[src/rtl/tl_pkg.sv]
// tl_pkg: state encoding, default durations and lamp encoding for the phase scheduler.
// Build option: TL_EMERGENCY_EN adds the ALL_RED state.
`default_nettype none

package tl_pkg;

   localparam int                DEF_CNT_W   = 12;
   localparam logic [DEF_CNT_W-1:0] DEF_T_LONG  = 12'h00A;
   localparam logic [DEF_CNT_W-1:0] DEF_T_SHORT = 12'h005;
   localparam logic [DEF_CNT_W-1:0] DEF_T_PED   = 12'h008;

   typedef enum logic [2:0] {
      ST_IDLE     = 3'd0,
      ST_HWY_G    = 3'd1,
      ST_HWY_Y    = 3'd2,
      ST_FARM_G   = 3'd3,
      ST_FARM_Y   = 3'd4,
      ST_PED_WALK = 3'd5
`ifdef TL_EMERGENCY_EN
      , ST_ALL_RED = 3'd6
`endif
   } state_t;

   // Lamp vector bit order: {HG, HY, HR, FG, FY, FR}
   typedef logic [5:0] lamps_t;

   localparam lamps_t LAMPS_HG_FR = 6'b100_001;
   localparam lamps_t LAMPS_HY_FR = 6'b010_001;
   localparam lamps_t LAMPS_HR_FG = 6'b001_100;
   localparam lamps_t LAMPS_HR_FY = 6'b001_010;
   localparam lamps_t LAMPS_HR_FR = 6'b001_001;

   function automatic lamps_t lamps_of(input state_t s);
      lamps_t l;
      case (s)
         ST_HWY_G:  l = LAMPS_HG_FR;
         ST_HWY_Y:  l = LAMPS_HY_FR;
         ST_FARM_G: l = LAMPS_HR_FG;
         ST_FARM_Y: l = LAMPS_HR_FY;
         default:   l = LAMPS_HR_FR;
      endcase
      return l;
   endfunction

endpackage

`default_nettype wire

[src/rtl/tl_req_latch.sv]
// tl_req_latch: sticky farm/pedestrian request flops with set-wins clear and a
// round-robin pointer that decides which requester the next highway yield serves.
`default_nettype none

module tl_req_latch (
   input  logic clk,
   input  logic reset,
   input  logic i_set_farm,
   input  logic i_set_ped,
   input  logic i_clr_farm,
   input  logic i_clr_ped,
   input  logic i_grant,
   output logic o_farm_pend,
   output logic o_ped_pend,
   output logic o_grant_farm
);

   logic r_farm;
   logic r_ped;
   logic r_rr;

   always_ff @(posedge clk) begin
      if (reset) begin
         r_farm <= 1'b0;
         r_ped  <= 1'b0;
         r_rr   <= 1'b0;
      end else begin
         r_farm <= i_set_farm | (r_farm & ~i_clr_farm);
         r_ped  <= i_set_ped  | (r_ped  & ~i_clr_ped);
         if (i_grant)
            r_rr <= ~r_rr;
      end
   end

   assign o_farm_pend  = r_farm;
   assign o_ped_pend   = r_ped;
   // rr==0 favours the farm road when both sides are waiting
   assign o_grant_farm = r_farm & (~r_ped | ~r_rr);

endmodule

`default_nettype wire

[src/rtl/tl_phase_scheduler.sv]
// tl_phase_scheduler: highway/farm/pedestrian phase sequencer driving a shared expiry timer.
// Build option: TL_EMERGENCY_EN adds emg_req and the ALL_RED hold state.
`default_nettype none

module tl_phase_scheduler
   import tl_pkg::*;
#(
   parameter int               CNT_W   = DEF_CNT_W,
   parameter logic [CNT_W-1:0] T_LONG  = DEF_T_LONG,
   parameter logic [CNT_W-1:0] T_SHORT = DEF_T_SHORT,
   parameter logic [CNT_W-1:0] T_PED   = DEF_T_PED
) (
   input  logic             clk,
   input  logic             reset,
   input  logic             start,
   input  logic             c,
   input  logic             ped_req,
   input  logic             full,
   output logic             timer_load,
   output logic [CNT_W-1:0] timer_value,
   output logic             HG,
   output logic             HY,
   output logic             HR,
   output logic             FG,
   output logic             FY,
   output logic             FR,
   output logic             ped_walk,
   output logic             ped_ack
`ifdef TL_EMERGENCY_EN
   , input logic            emg_req
`endif
);

   state_t           r_state;
   state_t           w_next;
   logic             r_min_done;
   logic             r_load;
   logic [CNT_W-1:0] r_value;
   lamps_t           r_lamps;
   logic             r_walk;
   logic             r_ack;
   logic             w_full;
   logic             w_enter;
   logic             w_timed;
   logic [CNT_W-1:0] w_dur;
   logic             w_farm_pend;
   logic             w_ped_pend;
   logic             w_grant_farm;
   logic             w_grant;

   // An expiry coinciding with a fresh load belongs to the previous count
   assign w_full  = full & ~r_load;
   assign w_enter = (w_next != r_state);
   assign w_grant = (r_state == ST_HWY_Y) &&
                    ((w_next == ST_FARM_G) || (w_next == ST_PED_WALK));

`ifdef TL_EMERGENCY_EN
   logic r_emg;
   logic w_emg;
   assign w_emg = r_emg | emg_req;

   always_ff @(posedge clk) begin
      if (reset)
         r_emg <= 1'b0;
      else
         r_emg <= w_emg && (w_next != ST_ALL_RED) &&
                  (r_state inside {ST_HWY_G, ST_HWY_Y, ST_FARM_G, ST_FARM_Y});
   end
`endif

   always_comb begin
      w_next = r_state;
      case (r_state)
         ST_IDLE:
            if (start) w_next = ST_HWY_G;
         ST_HWY_G: begin
            if ((w_full || r_min_done) && (w_farm_pend || w_ped_pend))
               w_next = ST_HWY_Y;
`ifdef TL_EMERGENCY_EN
            if (emg_req) w_next = ST_HWY_Y;
`endif
         end
         ST_HWY_Y:
            if (w_full) begin
               w_next = w_grant_farm ? ST_FARM_G : ST_PED_WALK;
`ifdef TL_EMERGENCY_EN
               if (w_emg) w_next = ST_ALL_RED;
`endif
            end
         ST_FARM_G: begin
            if (w_full) w_next = ST_FARM_Y;
`ifdef TL_EMERGENCY_EN
            if (emg_req) w_next = ST_FARM_Y;
`endif
         end
         ST_FARM_Y:
            if (w_full) begin
               w_next = ST_HWY_G;
`ifdef TL_EMERGENCY_EN
               if (w_emg) w_next = ST_ALL_RED;
`endif
            end
         ST_PED_WALK: begin
            if (w_full) w_next = ST_HWY_G;
`ifdef TL_EMERGENCY_EN
            if (emg_req) w_next = ST_ALL_RED;
`endif
         end
`ifdef TL_EMERGENCY_EN
         ST_ALL_RED:
            if (!emg_req) w_next = ST_HWY_G;
`endif
         default:
            w_next = ST_IDLE;
      endcase
   end

   always_comb begin
      w_timed = 1'b1;
      w_dur   = '0;
      case (w_next)
         ST_HWY_G, ST_FARM_G: w_dur = T_LONG;
         ST_HWY_Y, ST_FARM_Y: w_dur = T_SHORT;
         ST_PED_WALK:         w_dur = T_PED;
         default:             w_timed = 1'b0;
      endcase
   end

   tl_req_latch u_req (
      .clk          (clk),
      .reset        (reset),
      .i_set_farm   (c),
      .i_set_ped    (ped_req),
      .i_clr_farm   (w_enter && (w_next == ST_FARM_G)),
      .i_clr_ped    (w_enter && (w_next == ST_PED_WALK)),
      .i_grant      (w_grant),
      .o_farm_pend  (w_farm_pend),
      .o_ped_pend   (w_ped_pend),
      .o_grant_farm (w_grant_farm)
   );

   // Outputs are registered from the next state so they change on the same edge as r_state
   always_ff @(posedge clk) begin
      if (reset) begin
         r_state    <= ST_IDLE;
         r_min_done <= 1'b0;
         r_load     <= 1'b0;
         r_value    <= '0;
         r_lamps    <= LAMPS_HR_FR;
         r_walk     <= 1'b0;
         r_ack      <= 1'b0;
      end else begin
         r_state    <= w_next;
         r_min_done <= (r_state == ST_HWY_G) && !w_enter && (r_min_done || w_full);
         r_load     <= w_enter && w_timed;
         r_value    <= w_enter ? w_dur : '0;
         r_lamps    <= lamps_of(w_next);
         r_walk     <= (w_next == ST_PED_WALK);
         r_ack      <= w_enter && (w_next == ST_PED_WALK);
      end
   end

   assign timer_load  = r_load;
   assign timer_value = r_value;
   assign {HG, HY, HR, FG, FY, FR} = r_lamps;
   assign ped_walk    = r_walk;
   assign ped_ack     = r_ack;

endmodule

`default_nettype wire

[config.mk]
export PLATFORM = ihp-sg13g2
export DESIGN_NAME = tl_phase_scheduler
export DESIGN_NICKNAME = d
export VERILOG_FILES = /design/src/rtl/tl_pkg.sv /design/src/rtl/tl_req_latch.sv /design/src/rtl/tl_phase_scheduler.sv
export SDC_FILE = /design/constraint.sdc
export NUM_CORES = 1
export LEC_CHECK = 0
export BUFFER_PORTS_ARGS = -buffer_cell sg13g2_buf_4
export CELL_PAD_IN_SITES_DETAIL_PLACEMENT = 0
export CELL_PAD_IN_SITES_GLOBAL_PLACEMENT = 2
export CORE_MARGIN = 20
export CORE_UTILIZATION = 36
export DETAILED_ROUTE_END_ITERATION = 8
export PLACE_DENSITY = 0.93
export SYNTH_ARGS = -nofsm -noshare
export SYNTH_HDL_FRONTEND = slang
export SYNTH_SLANG_ARGS = --single-unit
[constraint.sdc]
create_clock -name clk -period 3 [get_ports clk]
set_clock_uncertainty 0.2 [all_clocks]
set_input_delay 0 -clock clk [delete_from_list [all_inputs] [get_ports clk]]
set_output_delay 0 -clock clk [all_outputs]
set_load 0.005 [all_outputs]
==> impl_results.md, run 1 <==
- Number of clock sinks: 19
- Req. time, crit path: 2.88 ns
- Hold/Removal Path Class: primary input to register
- Crit end category: register
- Buffers & Inverters on Critical Path: 3
- FF+latch count, synth: 19
- DRC violations left: 0
- Fmax: 0.521 GHz
- Cell Area, Synth: 1650 µm²
- Metal3 wire len: 1260 µm
- Initial Util: 38.2%
- Area Overhead vs Synth: 33.8%
- Minimum clock period: 1.92 ns
- Via/cell ratio: 5.08
- CTS H-Tree Depth: 2
- Worst Max-Slew Pin Slew: 0.266 ns
- Via count: 737
- Final Cycle Share: 64.0%
- Largest net degree at the start of global routing: 9
- Final instance area: 2210 µm²
- Cts bufs inserted: 5
- Die area: 11,600 µm²
- Peak VDD IR: 0.00167 V
- Routability cong.: 0.473
- CTS tree: built
- Die X: 108 µm
- Wl on Metal2: 1560 µm
- Row cnt: 17
- Post-route ant nets: 0
- Vias in the first global route: 753
- Syn. warnings: 1
- Crit-path max cell delay: 0.38 ns
- CTS clock-pin slew for the worst setup and hold paths: 0.06 ns
- PD cells: 235 nW/µm²
- Drt initial violations: 50
- Worst EP arrival: 1.80 ns
- Max-fanout violation count: 0
- Layout cell share with drive strength beyond 1: 19.3%
- Worst skew pair latency: 0.19 ns
- Max-slew violation count: 0
- Crit path cell chain: buf_1 > nor2b_1 > nand3_1 > a21oi_1 > dlygate4sd3_1 > nor2_1 > dlygate4sd3_1
- Io pins: 27
- Wirelength per Cell: 19.9 µm
- Slew headroom: 89.4%
- Register area share after synthesis: 56.4%
- Initial antenna violation count: 0
- Max Cap Viol: 0
- Post-Route WL: 2890 µm
- Worst Path Max Fanout: 6
- Fillers: 253
- Clk root buf: buf_2
- First-pass detailed-route iteration total: 4
- DIE HEIGHT: 108 µm
- CTS max path bufs: 2
- Final #Nets: 152
- Setup repair after global routing missed its margin: false
- Final setup fails: 0
- DR WL Metal4: 72 µm
- Library cells used by synthesis: 28
- Startpoint types: register
- Antenna cells: 0
- Pleak: 0.144 µW
- Setup bufs post-CTS: 0
- Leading cell types in the layout, fill and taps excluded: 19 x dfrbpq_1, 19 x tiehi, 18 x buf_4, 10 x nor2_1, 9 x o21ai_1
- Global Route Usage Sum: 3.84%
- Hold Vio Cnt, Final: 0
- IO buf count: 18
- Core area: 4320 µm²
- Setup TNS: 0 ns
- Critical path class: register to register
- Total grt overflow: 0
- Post-detailed-placement half-perimeter wirelength: 2300 µm
- Placed inst area: 2020 µm²
- Status: finished clean
- Crit-path leading delay family: buffers and inverters
- Tap Count: 0
- CP dominant cell by count: dlygate4sd3_1
- Global-route wire length before repair: 4540 µm
- CP max-delay cell: dlygate4sd3_1
- Synthesized instance count: 97
- Avg Synthesized Cell Area: 17.0 µm²
[cell families (layout without fill, tap and decap cells)]
logic type	Yosys count	in the layout	share of synthesized area (%)
AO/OA/AOI/OAI	21	21	13.0
XOR/XNOR	1	1	0.880
buffers and inverters	16	39	6.60
flip-flops	19	19	56.4
other	2	27	0.880
AND/OR/NAND/NOR	38	38	22.2
[synth_stat cells, drive strengths merged]
| cell type | instances | area (µm²) |
|---|---|---|
| nor2b | 4 | 39.9 |
| or2 | 1 | 9.07 |
| dfrbpq | 19 | 931 |
| tiehi | 1 | 7.26 |
| buf | 11 | 81.6 |
| a21o | 1 | 12.7 |
| nor3 | 5 | 45.4 |
| a221oi | 2 | 29.0 |
| nand3b | 1 | 12.7 |
| tielo | 1 | 7.26 |
| and2 | 5 | 45.4 |
| inv | 5 | 27.2 |
| a22oi | 2 | 21.7 |
| nor4 | 2 | 32.7 |
| and4 | 1 | 16.3 |
| and3 | 2 | 25.4 |
| nand3 | 2 | 18.1 |
| nor2 | 10 | 72.6 |
| a21oi | 7 | 68.9 |
| xnor2 | 1 | 14.5 |
| nand2b | 4 | 41.7 |
| o21ai | 9 | 81.6 |
| nand2 | 1 | 7.26 |
[worst reg2reg max path, stage by stage (launching register included)]
cell	delay (ns)
dfrbpq_1	0.23
buf_1	0.14
nor2b_1	0.25
nand3_1	0.13
a21oi_1	0.09
dlygate4sd3_1	0.38
nor2_1	0.03
dlygate4sd3_1	0.37
[timing repair]
item / in CTS / in global routing
hold buffers: 8 / 0
resized for setup: 0 / 0
hold endpoints to repair: 19 / 0
[worst paths after layout]
| check | startpoint | endpoint | slack [ns] | cells after the start |
|---|---|---|---|---|
| setup / recovery | r_state[1] | u_req.o_farm_pend | 1.08 | 7 |
| hold / removal | reset | r_state[2] | 0.14 | 3 |
| setup reg to reg | r_state[1] | u_req.o_farm_pend | 1.08 | 7 |
| hold reg to reg | r_min_done | r_min_done | 0.14 | 2 |
[flip-flops by register name, indices dropped and copies added, names as in the netlist]
| name | flops |
|---|---|
| u_req.o_farm_pend | 1 |
| timer_value | 3 |
| r_lamps | 6 |
| u_req.r_rr | 1 |
| ped_walk | 1 |
| ped_ack | 1 |
| timer_load | 1 |
| u_req.o_ped_pend | 1 |
| r_min_done | 1 |
| r_state | 3 |
[layout make-up]
cell class,instances,area [µm²],area share (%)
Timing Repair Buffer,28,406,18.4
Sequential cell,19,931,42.2
Multi-Input combinational cell,60,595,27.0
Inverter,5,27.2,1.23
Tie cell,27,196,8.88
Clock inverter,1,5.44,0.247
Clock buffer,5,45.4,2.06
[report_power, final]
part           internal (µW)  switching, µW
Sequential               358           7.06
Combinational           35.4           33.0
Clock                   34.1           50.9
Total                    428           91.0
[through the flow]
| stage | hold slack [ns] | utilization (%) | worst slack, ns | instances | power (µW) |
|---|---|---|---|---|---|
| 3_5_place_dp | -0.0334 | 46.9 | 1.65 | 131 | 432 |
| 4_1_cts | 0.142 | 51.1 | 1.08 | 145 | 523 |
| 5_1_grt | 0.137 | 51.1 | 0.992 | 145 | 541 |
| 6_report | 0.141 | 51.1 | 1.08 | 145 | 519 |
| 3_3_place_gp | -0.0357 | 46.9 | 1.64 | 131 | 431 |
| 2_1_floorplan | -0.105 | - | 1.81 | 122 | 408 |
[routing by layer]
metal	share of wire [%]	global-route usage (%)	vias to the layer above
Metal4	2.5	0	0
Metal5	0	0	-
Metal3	43	5.73	15
Metal1	-	-	406
Metal2	54	10.2	316
No activity file was read; power rests on OpenSTA's default activity.
==> inputs of run 2 (changes only) <==
--- a/config.mk
+++ b/config.mk
@@ -9,9 +9,9 @@
 export CELL_PAD_IN_SITES_DETAIL_PLACEMENT = 0
 export CELL_PAD_IN_SITES_GLOBAL_PLACEMENT = 2
 export CORE_MARGIN = 20
-export CORE_UTILIZATION = 36
+export CORE_UTILIZATION = 33
 export DETAILED_ROUTE_END_ITERATION = 8
-export PLACE_DENSITY = 0.93
+export PLACE_DENSITY = 0.87
 export SYNTH_ARGS = -nofsm -noshare
 export SYNTH_HDL_FRONTEND = slang
 export SYNTH_SLANG_ARGS = --single-unit
==> constraint.sdc (replaced) <==
create_clock -name clk -period 1.95 [get_ports clk]
set_clock_uncertainty 0.2 [all_clocks]
set_input_delay 0 -clock clk [delete_from_list [all_inputs] [get_ports clk]]
set_output_delay 0 -clock clk [all_outputs]
set_load 0.005 [all_outputs]
==> impl_results.md, run 2 (synthesis results as in run 1) <==
- Global-route wire length before repair: 4570 µm (+0.64%)
- R2R setup slack: 0.60 ns (-0.47 ns)
- DRC violations left: 0 (unchanged)
- CTS tree: built
- Crit end category: register
- Clock share of power: 21.3% (+4.9 points)
- Setup repair after global routing missed its margin: false
- Worst skew pair latency: 0.19 ns (about the same)
- Max reg flops: 6 (unchanged)
- Flop pwr share: 66.8% (-3.6 points)
- Tap Count: 0 (unchanged)
- Peak VDD IR: 0.00174 V (+4.0%)
- R2R depth: 5 (-2)
- First-pass detailed-route iteration total: 4 (unchanged)
- Req. time, crit path: 1.79 ns (-1.09 ns)
- Area Overhead vs Synth: 32.5%
- CTS clock-pin slew for the worst setup and hold paths: 0.04 ns (-0.02 ns)
- Worst EP arrival: 1.19 ns (-0.61 ns)
- Reg-to-Reg End: r_lamps[2]
- PD cells: 387 nW/µm² (+64%)
- Setup slack after layout: 0.605 ns (-0.475 ns)
- Minimum clock period: 1.35 ns (-0.575 ns)
- Post-route ant nets: 0 (unchanged)
- Slew headroom: 89.0% (-0.44 points)
- Max-slew violation count: 0 (unchanged)
- DIE HEIGHT: 111 µm (+2.8%)
- Die X: 111 µm (+2.8%)
- Hold Vio Cnt, Final: 0 (unchanged)
- Post-Route WL: 2800 µm (-3.0%)
- Final #Nets: 149 (-2.0%)
- Leading cell types in the layout, fill and taps excluded: 23 x buf_4, 19 x dfrbpq_1, 19 x tiehi, 10 x nor2_1, 9 x o21ai_1
- Setup TNS: 0 ns (unchanged)
- Row cnt: 17 (unchanged)
- Worst Max-Slew Pin Slew: 0.277 ns (+0.0110 ns)
- Net Switching: 145 µW (+60%)
- Vias in the first global route: 741 (-1.6%)
- Commonest non-fill, non-tap cell in the layout: buf_4
- Max Cap Viol: 0 (unchanged)
- Pleak: 0.158 µW (+9.6%)
- Drt initial violations: 59 (+18%)
- Fmax: 0.743 GHz (+43%)
- Hold Path Sink: r_state[2]
- Pre-CTS setup slack: 0.622 ns (-1.02 ns)
- Final setup fails: 0 (unchanged)
- Biggest register: r_lamps
- Antenna cells: 0 (unchanged)
- Via count: 718 (-2.6%)
- Total grt overflow: 0 (unchanged)
- Global Route Usage Sum: 3.52% (-0.31 points)
- Hold/Removal Path Class: primary input to register
- CTS H-Tree Depth: 2 (unchanged)
- CTS max path bufs: 2 (unchanged)
- Cts bufs inserted: 5 (unchanged)
- Routability cong.: 0.504 (+6.6%)
- Largest net degree at the start of global routing: 9 (unchanged)
- Post-detailed-placement half-perimeter wirelength: 2200 µm (-4.2%)
- Final Cycle Share: 69.0% (+5.0 points)
- HP Start: reset
- Layout cell share with drive strength beyond 1: 19.7% (+0.41 points)
- Via/cell ratio: 5.06 (-0.52%)
- Die area: 12,300 µm² (+5.7%)
- Max-fanout violation count: 0 (unchanged)
- Worst Path Max Fanout: 8 (+2)
- Wirelength per Cell: 19.7 µm (-0.96%)
- Critical path class: register to register
- Cell Count, Final, Fillers Out: 142 (-2.1%)
- Hold depth: 3 (unchanged)
- Internal power: 699 µW (+63%)
- DP Cell Count: 131 (unchanged)
- Sw frac: 17.2% (-0.35 points)
- Io pins: 27 (unchanged)
- Startpoint types: register
- Initial Util: 36.6% (-1.6 points)
- Initial antenna violation count: 0 (unchanged)
- Critical R2R Launch: timer_load
- Number of clock sinks: 19 (unchanged)
- Clk root buf: buf_4
- IO buf count: 18 (unchanged)
- Status: finished clean
- Logic pwr share: 11.9% (-1.3 points)
- Core area: 4500 µm² (+4.3%)
## run 2: final cells by class
class	count	area (µm²)
Clock buffer	5	72.6
Tie cell	27	196
Clock inverter	1	5.44
Timing Repair Buffer	25	357
Multi-Input combinational cell	60	595
Inverter	5	27.2
Fill cell	262	2320
Sequential cell	19	931
## run 2: power groups by stage
stage / clock (µW) / combinational [µW] / sequential (µW)
after detailed placement: 0 / 94.0 / 570
after global placement: 0 / 95.6 / 569
after global routing: 202 / 114 / 566
after floorplan: 0 / 59.8 / 567
final: 180 / 101 / 564
after CTS: 188 / 101 / 564
## run 2: repair_timing
item,in CTS,in global routing
setup buffers,0,0
hold buffers,5,0
hold endpoints to repair,18,0
resized for setup,0,0
## run 2: worst max-delay path by stage
stage | start | to | slack (ns) | cells after the start
2_1_floorplan | timer_load | r_lamps[2] | 0.76 | 5
3_3_place_gp | timer_load | r_lamps[2] | 0.69 | 5
3_5_place_dp | timer_load | r_lamps[2] | 0.62 | 5
4_1_cts | timer_load | r_lamps[2] | 0.60 | 5
5_1_grt | timer_load | r_lamps[2] | 0.47 | 5
6_report | timer_load | r_lamps[2] | 0.60 | 5
## run 2: layer usage
metal | global-route usage, % | routed length [µm]
Metal5 | 0 | 0
Metal3 | 5.71 | 1290
Metal2 | 8.77 | 1440
Metal4 | 0 | 64
## run 2: stage by stage
step	power [µW]	utilization (%)	instance area (µm²)	hold WS [ns]
2_1_floorplan	627	-	1830	-0.105
3_3_place_gp	665	45.0	2020	-0.0400
3_5_place_dp	664	45.0	2020	-0.0430
4_1_cts	853	48.5	2180	0.137
5_1_grt	881	48.5	2180	0.139
6_report	845	48.5	2180	0.138
## run 2: critical path, cell delays in order (launching register included)
cell and delay, ns:
dfrbpq_1 0.21, nand2b_2 0.15, a21oi_2 0.10, o21ai_1 0.16
nand3_1 0.23, nor4_2 0.15
